<file path="src/rtl/sobel_window_sched.sv">
// Frame sequencer for the Sobel kernel: line-buffer addressing/rotation, 3x3 window strobes, result tagging.
// Optional frame/stall statistics are built when SOBEL_SCHED_STATS_EN is defined.
module sobel_window_sched #(
    parameter int IMG_W      = 640,
    parameter int IMG_H      = 480,
    parameter int ADDR_W     = 10,
    parameter int KERNEL_LAT = 3
) (
    input  logic              clk_i,
    input  logic              rst_ni,
    input  logic              start_i,
    input  logic              abort_i,
    output logic              busy_o,
    output logic              done_o,
    input  logic              pix_valid_i,
    output logic              pix_ready_o,
    output logic              lb_wr_en_o,
    output logic [ADDR_W-1:0] lb_addr_o,
    output logic [1:0]        lb_wr_sel_o,
    output logic [1:0]        lb_ctr_sel_o,
    output logic              win_valid_o,
    output logic [ADDR_W-1:0] win_x_o,
    output logic [ADDR_W-1:0] win_y_o,
    output logic              border_o,
    output logic              out_valid_o,
    output logic              out_sof_o,
    output logic              out_eol_o,
    output logic              out_eof_o
`ifdef SOBEL_SCHED_STATS_EN
    ,
    output logic [15:0]       frame_cnt_o,
    output logic [31:0]       stall_cnt_o
`endif
);

    localparam logic [ADDR_W-1:0] X_LAST = ADDR_W'(IMG_W - 1);
    localparam logic [ADDR_W-1:0] Y_LAST = ADDR_W'(IMG_H - 1);
    localparam logic [ADDR_W-1:0] ONE    = ADDR_W'(1);

    typedef enum logic [2:0] {
        S_IDLE,
        S_PRIME,
        S_RUN,
        S_FLUSH,
        S_DONE
    } state_t;

    state_t            state_q, state_d;
    logic [ADDR_W-1:0] in_x, in_y, cx, cy;
    logic              flush_end;
    logic              accept, row_wrap, last_pix, emit, start_acc;
    logic [3:0]        tag_in;
    logic [3:0]        dly_q [KERNEL_LAT];

    function automatic logic [1:0] sel_inc(input logic [1:0] s);
        return (s == 2'd2) ? 2'd0 : s + 2'd1;
    endfunction

    always_comb begin
        pix_ready_o = (state_q == S_PRIME) || (state_q == S_RUN);
        busy_o      = (state_q != S_IDLE);
        done_o      = (state_q == S_DONE) && !abort_i;
        accept      = pix_valid_i && pix_ready_o;
        lb_wr_en_o  = accept;
        row_wrap    = accept && (in_x == X_LAST);
        last_pix    = row_wrap && (in_y == Y_LAST);
        // flush_end gives FLUSH one idle cycle so done_o trails the last window strobe
        emit        = ((state_q == S_RUN) && accept) || ((state_q == S_FLUSH) && !flush_end);
        start_acc   = (state_q == S_IDLE) && start_i && !abort_i;
        lb_addr_o   = '0;
        if (pix_ready_o) lb_addr_o = in_x;
        else if (state_q == S_FLUSH) lb_addr_o = cx;

        state_d = state_q;
        case (state_q)
            S_IDLE:  if (start_i) state_d = S_PRIME;
            S_PRIME: if (accept && (in_x == '0) && (in_y == ONE)) state_d = S_RUN;
            S_RUN:   if (last_pix) state_d = S_FLUSH;
            S_FLUSH: if (flush_end) state_d = S_DONE;
            S_DONE:  state_d = S_IDLE;
            default: state_d = S_IDLE;
        endcase
        if (abort_i) state_d = S_IDLE;
    end

    always_ff @(posedge clk_i or negedge rst_ni) begin
        if (!rst_ni) state_q <= S_IDLE;
        else         state_q <= state_d;
    end

    always_ff @(posedge clk_i or negedge rst_ni) begin
        if (!rst_ni) begin
            in_x <= '0; in_y <= '0; cx <= '0; cy <= '0;
            lb_wr_sel_o <= '0; lb_ctr_sel_o <= '0; flush_end <= 1'b0;
            win_valid_o <= 1'b0; win_x_o <= '0; win_y_o <= '0; border_o <= 1'b0;
        end else if (abort_i || start_acc) begin
            in_x <= '0; in_y <= '0; cx <= '0; cy <= '0;
            lb_wr_sel_o <= '0; lb_ctr_sel_o <= '0; flush_end <= 1'b0;
            win_valid_o <= 1'b0; win_x_o <= '0; win_y_o <= '0; border_o <= 1'b0;
        end else begin
            if (accept) begin
                if (row_wrap) begin
                    in_x        <= '0;
                    in_y        <= (in_y == Y_LAST) ? '0 : in_y + ONE;
                    lb_wr_sel_o <= sel_inc(lb_wr_sel_o);
                end else begin
                    in_x <= in_x + ONE;
                end
            end
            win_valid_o <= emit;
            if (emit) begin
                win_x_o  <= cx;
                win_y_o  <= cy;
                border_o <= (cx == '0) || (cx == X_LAST) || (cy == '0) || (cy == Y_LAST);
                if (cx == X_LAST) begin
                    cx           <= '0;
                    cy           <= (cy == Y_LAST) ? '0 : cy + ONE;
                    lb_ctr_sel_o <= sel_inc(lb_ctr_sel_o);
                    if (cy == Y_LAST) flush_end <= 1'b1;
                end else begin
                    cx <= cx + ONE;
                end
            end
        end
    end

    assign tag_in = {win_valid_o,
                     win_valid_o && (win_x_o == '0) && (win_y_o == '0),
                     win_valid_o && (win_x_o == X_LAST),
                     win_valid_o && (win_x_o == X_LAST) && (win_y_o == Y_LAST)};

    always_ff @(posedge clk_i or negedge rst_ni) begin
        if (!rst_ni) begin
            for (int unsigned i = 0; i < KERNEL_LAT; i++) dly_q[i] <= '0;
        end else if (abort_i) begin
            for (int unsigned i = 0; i < KERNEL_LAT; i++) dly_q[i] <= '0;
        end else begin
            dly_q[0] <= tag_in;
            for (int unsigned i = 1; i < KERNEL_LAT; i++) dly_q[i] <= dly_q[i-1];
        end
    end

    assign out_valid_o = dly_q[KERNEL_LAT-1][3];
    assign out_sof_o   = dly_q[KERNEL_LAT-1][2];
    assign out_eol_o   = dly_q[KERNEL_LAT-1][1];
    assign out_eof_o   = dly_q[KERNEL_LAT-1][0];

`ifdef SOBEL_SCHED_STATS_EN
    always_ff @(posedge clk_i or negedge rst_ni) begin
        if (!rst_ni) begin
            frame_cnt_o <= '0;
            stall_cnt_o <= '0;
        end else begin
            if (done_o) frame_cnt_o <= frame_cnt_o + 16'd1;
            if (start_acc) stall_cnt_o <= '0;
            else if (pix_ready_o && !pix_valid_i && (stall_cnt_o != '1))
                stall_cnt_o <= stall_cnt_o + 32'd1;
        end
    end
`else
    // statistics counters are not built in this configuration
`endif

endmodule

</file>
<file path="config.mk">
export PLATFORM = ihp-sg13g2
export DESIGN_NAME = sobel_window_sched
export DESIGN_NICKNAME = d
export VERILOG_FILES = /design/src/rtl/sobel_window_sched.sv
export SDC_FILE = /design/constraint.sdc
export NUM_CORES = 1
export LEC_CHECK = 0
export BUFFER_PORTS_ARGS = -buffer_cell sg13g2_buf_2
export CAP_MARGIN = 40
export CORE_MARGIN = 22
export CORE_UTILIZATION = 62
export DETAILED_ROUTE_END_ITERATION = 7
export MAX_ROUTING_LAYER = Metal4
export PLACE_DENSITY = 0.86
export SKIP_CTS_REPAIR_TIMING = 1
export SYNTH_ARGS = -nofsm -noshare
export SYNTH_HDL_FRONTEND = slang
export SYNTH_SLANG_ARGS = --single-unit
</file>
<file path="constraint.sdc">
create_clock -name clk_i -period 3.6 [get_ports clk_i]
set_clock_uncertainty 0.05 [all_clocks]
set_input_delay 0.18 -clock clk_i [delete_from_list [all_inputs] [get_ports clk_i]]
set_output_delay 0.18 -clock clk_i [all_outputs]
set_load 0.05 [all_outputs]
</file>
==> results of run 1 <==
-- final cells by class --
type | count | area [µm²] | share of cell area [%]
clock buffer | 17 | 392 | 4.46
clock inverter | 14 | 76.2 | 0.868
inverter | 13 | 70.8 | 0.806
multi-input combinational | 352 | 3450 | 39.3
sequential | 82 | 4020 | 45.7
timing repair buffer | 92 | 773 | 8.80
-- flip-flops by register name, summed over array words and instances, names as in the netlist, 2 cells and up --
register      count
cx               10
cy               10
in_x             10
in_y             10
win_x_o          10
win_y_o          10
dly_q             8
state_q           3
lb_ctr_sel_o      2
lb_wr_sel_o       2
-- stage by stage --
stage	worst slack, ns	cells	hold slack, ns	area, µm²
6_report	1.72	570	0.0631	8780
5_1_grt	1.55	570	0.0518	8780
4_1_cts	1.73	568	-0.0106	8750
3_5_place_dp	1.87	537	0.200	8280
3_3_place_gp	1.93	537	0.198	8280
2_1_floorplan	2.23	491	0.196	8060
-- worst max-delay path: cells and delay by family (launching register included) --
family	cells	cell delay (ns)
buffers and inverters	4	0.70
and+or+nand+nor	1	0.23
DFF	1	0.23
xor gates and xnor gates	1	0.15
-- kinds of logic after synthesis --
kind of cell	Yosys count	synth area share [%]
AOI/OAI and AO/OA	74	8.89
and+or+nand+nor	242	27.0
DFF	82	49.9
xor gates and xnor gates	25	4.50
muxes	11	2.50
buffers and inverters	57	7.30
-- where the power goes --
part	internal (mW)	switching, mW
registers	1.23	0.00253
clock network	0.347	0.255
logic	0.0243	0.0537
-- synth_stat cells, types with 8 or more instances --
master / n
a21oi_1: 41
a22oi_1: 12
and2_1: 8
buf_1: 15
buf_2: 14
buf_4: 8
dfrbpq_1: 82
inv_1: 13
mux2_1: 10
nand2_1: 65
nand3_1: 21
nand4_1: 19
nor2_1: 50
nor2b_1: 11
nor3_1: 9
nor4_1: 16
o21ai_1: 16
or2_1: 8
or3_1: 8
xor2_1: 18
-- worst paths after layout --
| check | to | depth (start not counted) | slack [ns] |
|---|---|---|---|
| max | lb_wr_en_o | 6 | 1.72 |
| min | dly_q[11] | 3 | 0.06 |
| max reg2reg | in_y[2] | 8 | 1.83 |
| min reg2reg | out_sof_o | 1 | 0.21 |
| max in group asynchronous | in_x[1] | 6 | 2.27 |
| min in group asynchronous | cy[6] | 2 | 0.37 |
-- routing by layer --
| layer | part of all wire, % | GRT usage, % |
|---|---|---|
| Metal3 | 43 | 12.6 |
| Metal4 | 4.0 | 0 |
| Metal5 | 0 | - |
| Metal2 | 53 | 21.5 |
==> out/metrics.yaml, run 1 <==
layout:
  area_delta_synth_final_pct: 8.98
  n_antenna_cell: 0
  drive_above_1_share_pct: 12.6
  final_cell_mix: "dfrbpq_1 (82), nand2_1 (65), nor2_1 (50), buf_2 (48), buf_1 (42)"
  final_util_pct: 70.4
  fillers: 567
  final_common_cell: "dfrbpq_1"
  final_nets: 563
floorplan:
  die_x_um: 158
  num_tap_cells: 0
  ios: 49
  initial_utilization_pct: 64.6
  fp-row-count: 29
  die_height_um: 158
  core_mm2: 0.0125
  die_area_mm2: 0.0250
yosys:
  syn_inst: 491
  syn_area_mm2: 0.00806
  synth_area_leader_cell: "dfrbpq_1"
  ys_seq_elements: 82
  ys_types: 35
  ys_top_cells_by_area: "dfrbpq_1 (50%), nand2_1 (5.9%), a21oi_1 (4.6%)"
  yosysWarningCount: 1
  ys_seq_area_share_pct: 49.9
  syn_nets: 496
  synth_top_area_share_pct: 49.9
  avgSynthCellArea_um2: 16.4
  synth_ff_type: "dfrbpq_1"
critical_path:
  crit_chain: "buf_1 > xor2_1 > nand3_1 > inv_1 > buf_1 > buf_2"
  slowest_delay_ns: 0.23
  crit_path_end_kind: "output port"
  crit_path_frequent_cell: "buf_1"
  worstReg2RegStart: "state_q[1]"
  worstPathMaxFanout: 8
  cp-startpoint: "state_q[1]"
  worstSetupStartpointType: "flip-flop"
  critPathKind: "reg -> out"
  worstPathRequired_ns: 3.37
  cp_data_arrival_time_ns: 1.65
  cp_slowest_cell: "dfrbpq_1"
drt:
  first_pass_iters: 4
  drt-initial-drc-count: 248
  metal4WireLength_um: 590
  drt-total-wl_um: 14700
  wl_metal3_um: 6340
  drc_errors: 0
  drt-metal2-wl_um: 7750
  post_drt_via_cell_ratio: 6.57
  num_vias: 3745
  ant_nets: 0
  drt-wirelength-per-cell_um: 25.7
place:
  place_congestion: 0.587
  hpwl_um: 11100
  io_buffers: 48
sta:
  setup_violations: 0
  period_share_pct: 52.2
  drv_slew: 0
  slew_headroom_pct: 85.1
  fmax_mhz: 532
  tns_ns: 0
  rsz0062_at_grt: "no"
  hold_violations: 0
  drv_fanout: 1
  tightest_slew_ns: 0.373
  fin_crit_ns: 1.88
power_and_ir_drop:
  cellPowerDensity_mw_per_mm2: 218
  ir_worst_vdd_mv: 1.95
  p_leak_nw: 278
  finalPower_mw: 1.92
worst_hold_path:
  min_from: "abort_i"
  min_path_type: "in -> reg"
status:
  violations: "fanout limit"
  status: "finished with violations"
job:
  max_cap_viol_count: 0
global_routing:
  antenna_found_initial: 0
  grt_pass1_wl_um: 23600
  grt_pass1_vias: 3715
  grt_max_degree: 17
  grt_use_total_pct: 11.5
  overflow: 0
clocking:
  cts_max_path_buffers: 2
  cts_tree: "built"
  cts_buffers: 17
  ctsRootBufferMaster: "buf_4"
  clock_latency_ns: 0.34
  htreeDepth: 4
  cts_num_sinks: 82
  clkTransAtPathRegs_ns: 0.04
No activity file was read; power rests on OpenSTA's default activity.
==> run 2: changes to the inputs <==
- ABC_AREA: unset -> 1
- CORE_UTILIZATION: 62 -> 58
- PLACE_DENSITY: 0.86 -> 0.81
- clock period: 3.6 -> 1.8 ns (I/O delays scaled with it)
==> run 2 against run 1 <==
Critical path depth grew 2. Area after synthesis shrank 6.0%. Global-route usage shrank 0.49 points. First-iteration DRC count shrank 26%. Worst setup slack lost 1.5 ns. Final cell count grew 5.6%. Non-clock buffer count shrank 6. Sequential share of layout area grew 1.1 points. Largest cell class unchanged. Combinational power grew to 7.3 times the previous value. The flow still finishes with violations (fanout limit). Wire length shrank 4.1%. Sequential power grew 110%.
==> out/metrics.yaml, run 2 <==
status:
  status: "finished with violations"  # unchanged
  violations: "fanout limit"  # unchanged
yosys:
  avgSynthCellArea_um2: 15.2  # was 16.4 µm²
  yosysWarningCount: 1  # unchanged
  ys_seq_area_share_pct: 53.0  # was 49.9%
  synth_top_area_share_pct: 53.0  # was 49.9%
  syn_nets: 505  # was 496
  ys_types: 32  # was 35
  synth_ff_type: "dfrbpq_1"  # unchanged
  syn_area_mm2: 0.00758  # was 0.00806 mm²
  synthTopCellsByCount: "nand2_1 (90), dfrbpq_1 (82), o21ai_1 (56), inv_1 (55), nor2_1 (44)"  # was dfrbpq_1 (82), nand2_1 (65), nor2_1 (50), a21oi_1 (41), nand3_1 (21)
  synth_area_leader_cell: "dfrbpq_1"  # unchanged
  synth.most_common_cell: "nand2_1"  # was dfrbpq_1
  syn_inst: 500  # was 491
  ys_seq_elements: 82  # unchanged
  ys_top_cells_by_area: "dfrbpq_1 (53%), nand2_1 (8.6%), o21ai_1 (6.7%)"  # was dfrbpq_1 (50%), nand2_1 (5.9%), a21oi_1 (4.6%)
sta:
  fin_crit_ns: 1.63
  drv_fanout: 1  # unchanged
  tightest_slew_ns: 0.341  # was 0.373 ns
  hold_violations: 0  # unchanged
  setup_violations: 0  # unchanged
  slew_headroom_pct: 86.4  # was 85.1%
  period_share_pct: 90.4
  rsz0062_at_grt: "no"  # unchanged
  fmax_mhz: 614
  drv_slew: 0  # unchanged
  tns_ns: 0  # unchanged
drt:
  drt-total-wl_um: 14100  # was 14700 µm
  wl_metal3_um: 5970  # was 6340 µm
  post_drt_via_cell_ratio: 6.16  # was 6.57
  drt-metal2-wl_um: 7680  # was 7750 µm
  metal4WireLength_um: 425  # was 590 µm
  first_pass_iters: 4  # unchanged
  ant_nets: 0  # unchanged
  drt-initial-drc-count: 184  # was 248
  num_vias: 3710  # was 3745
  drt-wirelength-per-cell_um: 23.4  # was 25.7 µm
  drc_errors: 0  # unchanged
clocking:
  clock_latency_ns: 0.33  # was 0.34 ns
  cts_num_sinks: 82  # unchanged
  ctsRootBufferMaster: "buf_4"  # unchanged
  cts_buffers: 17  # unchanged
  cts_max_path_buffers: 2  # unchanged
  clkTransAtPathRegs_ns: 0.03  # was 0.04 ns
  cts_tree: "built"  # unchanged
  htreeDepth: 4  # unchanged
power_and_ir_drop:
  ir_worst_vdd_mv: 9.44  # was 1.95 mV
  cellPowerDensity_mw_per_mm2: 501  # was 218 mW/mm²
  p_leak_nw: 314  # was 278 nW
critical_path:
  slowest_delay_ns: 0.23  # about the same
  crit_path_end_kind: "output port"  # unchanged
  crit_chain: "inv_4 > nand3_1 > nand2_2 > buf_1 > buf_1 > nand2_1 > o21ai_1 > buf_2"  # was buf_1 > xor2_1 > nand3_1 > inv_1 > buf_1 > buf_2
  cp_slowest_cell: "dfrbpq_1"  # unchanged
  critPathKind: "reg -> out"  # unchanged
  worstPathMaxFanout: 8  # unchanged
  worstSetupStartpointType: "flip-flop"  # unchanged
  cp_data_arrival_time_ns: 1.49  # was 1.65 ns
  crit_path_frequent_cell: "buf_1"  # unchanged
  worstPathRequired_ns: 1.66  # was 3.37 ns
place:
  io_buffers: 48  # unchanged
  place_congestion: 0.603  # was 0.587
  placedCellCount: 567  # was 537
  hpwl_um: 11000  # was 11100 µm
floorplan:
  fp-row-count: 30  # was 29
  die_x_um: 158  # about the same
  core_mm2: 0.0129  # was 0.0125 mm²
  die_height_um: 158  # about the same
  die_area_mm2: 0.0251  # was 0.0250 mm²
  num_tap_cells: 0  # unchanged
  initial_utilization_pct: 58.7  # was 64.6%
  ios: 49  # unchanged
global_routing:
  grt_max_degree: 17  # unchanged
  grt_pass1_vias: 3666  # was 3715
  grt_pass1_wl_um: 22400  # was 23600 µm
  antenna_found_initial: 0  # unchanged
  overflow: 0  # unchanged
  grt_use_total_pct: 11.0  # was 11.5%
layout:
  drive_above_1_share_pct: 15.4  # was 12.6%
  final_cells: 602  # was 570
  final_common_cell: "nand2_1"  # was dfrbpq_1
  fillers: 646  # was 567
  final_cell_mix: "nand2_1 (90), dfrbpq_1 (82), inv_1 (69), o21ai_1 (56), buf_2 (48)"  # was dfrbpq_1 (82), nand2_1 (65), nor2_1 (50), buf_2 (48), buf_1 (42)
  n_antenna_cell: 0  # unchanged
  area_delta_synth_final_pct: 13.2  # was 8.98%
  final_nets: 595  # was 563
job:
  max_cap_viol_count: 0  # unchanged
worst_hold_path:
  min_path_type: "in -> reg"  # unchanged
==> run 2: changes by cell type after synthesis, sizes merged, moves of 10 or more <==
cell	previous run	this run
nand3	21	31
nand2	65	101
inv	13	60
xor2	18	1
buf	44	15
a21oi	43	28
nand4	19	7
mux2	11	0
o21ai	16	56
==> run 2: final timing paths <==
kind	startpoint	endpoint	slack, ns	cells after the start
hold / removal	pix_valid_i	in_x[1]	0.07	4
min in group asynchronous	rst_ni	cy[8]	0.32	2
max in group asynchronous	rst_ni	dly_q[11]	0.83	4
setup / recovery	state_q[1]	lb_addr_o[1]	0.17	8
hold reg to reg	dly_q[9]	dly_q[5]	0.21	1
setup reg to reg	state_q[1]	cy[2]	0.33	9
==> run 2: report_power, final <==
part | switching (mW) | internal [mW] | total [mW]
Combinational | 0.415 | 0.155 | 0.570
Clock | 0.486 | 0.693 | 1.18
Sequential | 0.0288 | 2.52 | 2.55
Total | 0.929 | 3.37 | 4.30
==> run 2: kinds of logic after synthesis <==
kind of cell           synth area share [%]
flip-flops                             53.0
buffers and inverters                  7.14
XOR/XNOR                              0.766
AO/OA/AOI/OAI                          11.0
AND/OR/NAND/NOR                        28.1
==> run 2: layout make-up <==
cell class | instances | area (µm²) | share of cell area (%)
Sequential cell | 82 | 4020 | 46.8
Multi-Input combinational cell | 343 | 3020 | 35.2
Timing Repair Buffer | 86 | 729 | 8.50
Clock buffer | 17 | 392 | 4.57
Inverter | 60 | 347 | 4.04
Clock inverter | 14 | 76.2 | 0.888
==> run 2: metrics by stage <==
step / power (mW) / util, % / hold slack (ns) / area [µm²] / setup WS [ns]
after floorplan: 2.99 / - / 0.137 / 7580 / 0.397
after global placement: 3.12 / 62.5 / 0.190 / 8070 / 0.415
after detailed placement: 3.13 / 62.5 / 0.189 / 8070 / 0.352
after CTS: 4.30 / 66.1 / -0.161 / 8530 / 0.154
after global routing: 4.43 / 66.5 / 0.0436 / 8580 / 0.00953
final: 4.30 / 66.5 / 0.0685 / 8580 / 0.172
==> run 2: worst max-delay path: cells and delay by family (launching register included) <==
family | cells | cell delay (ns)
and+or+nand+nor | 3 | 0.31
AOI/OAI and AO/OA | 1 | 0.06
buffers and inverters | 4 | 0.55
DFF | 1 | 0.23
==> run 2: layer usage <==
metal / share of wire, % / global-route usage (%) / vias up
Metal5: 0 / - / -
Metal4: 3.0 / 0.113 / 0
Metal1: - / - / 1906
Metal3: 42 / 11.3 / 83
Metal2: 55 / 21.6 / 1721
==> run 3: changes to the inputs <==
- CELL_PAD_IN_SITES_DETAIL_PLACEMENT: unset -> 1
- CELL_PAD_IN_SITES_GLOBAL_PLACEMENT: unset -> 2
- CORE_ASPECT_RATIO: unset -> 1.25
- CORE_UTILIZATION: 58 -> 38
- PLACE_DENSITY: 0.81 -> unset
- PLACE_DENSITY_LB_ADDON: unset -> 0.1
- SKIP_LAST_GASP: unset -> 1
==> run 3 against run 2 <==
The flow still finishes with violations (fanout limit). Largest power group unchanged. Wire length rose by 21%. First-iteration DRC count fell by 24%. Worst hold slack improved by 0.057 ns. Highest routed layer unchanged.
==> out/metrics.yaml, run 3 (synthesis gave the netlist of run 2 again) <==
drt:
  num_vias: 3681  # was 3710
  drt-wirelength-per-cell_um: 28.4  # was 23.4 µm
  drt-metal2-wl_um: 10100  # was 7680 µm
  drt-initial-drc-count: 140  # was 184
  drc_errors: 0  # unchanged
  post_drt_via_cell_ratio: 6.12  # was 6.16
  ant_nets: 0  # unchanged
  metal4WireLength_um: 555  # was 425 µm
  drt-total-wl_um: 17100  # was 14100 µm
  first_pass_iters: 4  # unchanged
  wl_metal3_um: 6470  # was 5970 µm
global_routing:
  grt_pass1_wl_um: 26800  # was 22400 µm
  overflow: 0  # unchanged
  grt_max_degree: 17  # unchanged
  grt_pass1_vias: 3891  # was 3666
  antenna_found_initial: 0  # unchanged
  grt_use_total_pct: 9.51  # was 11.0%
critical_path:
  crit_path_end_kind: "output port"  # unchanged
  worstReg2RegStart: "state_q[0]"  # was state_q[1]
  cp-startpoint: "state_q[1]"  # unchanged
  ff2ff_path_depth: 7  # was 9
  rrSetupSlack_ns: 0.26  # was 0.33 ns
  slowest_delay_ns: 0.22  # was 0.23 ns
  cp_data_arrival_time_ns: 1.40  # was 1.49 ns
  reg2reg_to: "cx[1]"  # was cy[2]
  critPathKind: "reg -> out"  # unchanged
  worstPathRequired_ns: 1.66  # about the same
  worstPathMaxFanout: 8  # unchanged
  worstSetupStartpointType: "flip-flop"  # unchanged
  cp_slowest_cell: "dfrbpq_1"  # unchanged
  crit_chain: "inv_4 > nand3_1 > nand2_2 > buf_1 > nand2_1 > o21ai_1 > buf_2"  # was inv_4 > nand3_1 > nand2_2 > buf_1 > buf_1 > nand2_1 > o21ai_1 > buf_2
layout:
  final_cell_mix: "nand2_1 (90), dfrbpq_1 (82), inv_1 (69), o21ai_1 (56), buf_2 (51)"  # was nand2_1 (90), dfrbpq_1 (82), inv_1 (69), o21ai_1 (56), buf_2 (48)
  final_util_pct: 45.8  # was 66.5%
  final_nets: 594  # was 595
  area_delta_synth_final_pct: 17.9  # was 13.2%
  drive_above_1_share_pct: 16.0  # was 15.4%
  n_antenna_cell: 0  # unchanged
  final_common_cell: "nand2_1"  # unchanged
floorplan:
  die_height_um: 202  # was 158 µm
  fp-row-count: 41  # was 30
  die_x_um: 170  # was 158 µm
  die_area_mm2: 0.0344  # was 0.0251 mm²
  initial_utilization_pct: 38.9  # was 58.7%
  ios: 49  # unchanged
  core_mm2: 0.0195  # was 0.0129 mm²
  num_tap_cells: 0  # unchanged
sta:
  fin_crit_ns: 1.54  # was 1.63 ns
  hold_violations: 0  # unchanged
  setup_violations: 0  # unchanged
  tns_ns: 0  # unchanged
  hold_ws_ns: 0.125  # was 0.0685 ns
  slew_headroom_pct: 84.1  # was 86.4%
  tightest_slew_ns: 0.399  # was 0.341 ns
  rsz0062_at_grt: "no"  # unchanged
  drv_fanout: 1  # unchanged
  period_share_pct: 85.6  # was 90.4%
  fmax_mhz: 649  # was 614 MHz
  drv_slew: 0  # unchanged
power_and_ir_drop:
  ir_worst_vdd_mv: 25.1  # was 9.44 mV
  finalPower_mw: 5.12  # was 4.30 mW
  cellPowerDensity_mw_per_mm2: 572  # was 501 mW/mm²
  p_leak_nw: 653  # was 314 nW
clocking:
  htreeDepth: 4  # unchanged
  clock_latency_ns: 0.30  # was 0.33 ns
  cts_max_path_buffers: 2  # unchanged
  cts_num_sinks: 82  # unchanged
  ctsRootBufferMaster: "buf_8"  # was buf_4
  cts_tree: "built"  # unchanged
  cts_buffers: 17  # unchanged
  clkTransAtPathRegs_ns: 0.03  # about the same
worst_hold_path:
  min_from: "pix_valid_i"  # unchanged
  min_path_type: "in -> reg"  # unchanged
  hold_path_depth: 3  # was 4
  holdPathEnd: "cx[4]"  # was in_x[1]
job:
  max_cap_viol_count: 0  # unchanged
place:
  place_congestion: 0.619  # was 0.603
  io_buffers: 48  # unchanged
  hpwl_um: 13600  # was 11000 µm
status:
  status: "finished with violations"  # unchanged
  violations: "fanout limit"  # unchanged
[run 3: cell count changes in the layout (fill, tap and decap cells not counted)]
cell	change
buf_1	-4
buf_2	+3
buf_8	-15
buf_4	-1
buf_16	+16
[run 3: power breakdown]
part,switching (mW),total [mW],internal [mW]
Sequential,0.0270,2.55,2.52
Combinational,0.437,0.585,0.148
Clock,0.626,1.98,1.35
Total,1.09,5.12,4.02
[run 3: cell type report]
type	instances	area, µm²
fillers	1368	10600
flip-flops and latches	82	4020
multi-input cells	343	3020
clock buffers	17	749
repair buffers	85	728
inverters	60	347
clock inverters	14	76.2
[run 3: worst max-delay path, delay by kind of cell (launching register included)]
| family | cells | cell delay (ns) |
|---|---|---|
| buffers and inverters | 3 | 0.43 |
| and+or+nand+nor | 3 | 0.38 |
| DFF | 1 | 0.22 |
| AOI/OAI and AO/OA | 1 | 0.08 |
[run 3: how the worst max path moves through the flow]
stage                    to  slack, ns  cells past startpoint
5_1_grt               cx[1]       0.02                      7
3_5_place_dp          cx[1]       0.23                      7
3_3_place_gp          cx[1]       0.21                      7
4_1_cts        lb_addr_o[3]       0.07                      7
2_1_floorplan         cx[7]       0.40                      9
6_report       lb_addr_o[3]       0.26                      7
[run 3: per-stage QoR]
step	worst slack, ns	cell area (µm²)	instances
after detailed placement	0.228	8070	567
final	0.259	8940	601
after global routing	0.0168	8940	601
after global placement	0.212	8070	567
after floorplan	0.397	7580	500
after CTS	0.0706	8900	598
[run 3: routing by layer]
layer	GRT usage, %	vias to the layer above	share of wire (%)
Metal1	-	1902	-
Metal2	19.1	1713	59
Metal5	-	-	0
Metal3	9.48	66	38
Metal4	0	0	3.2
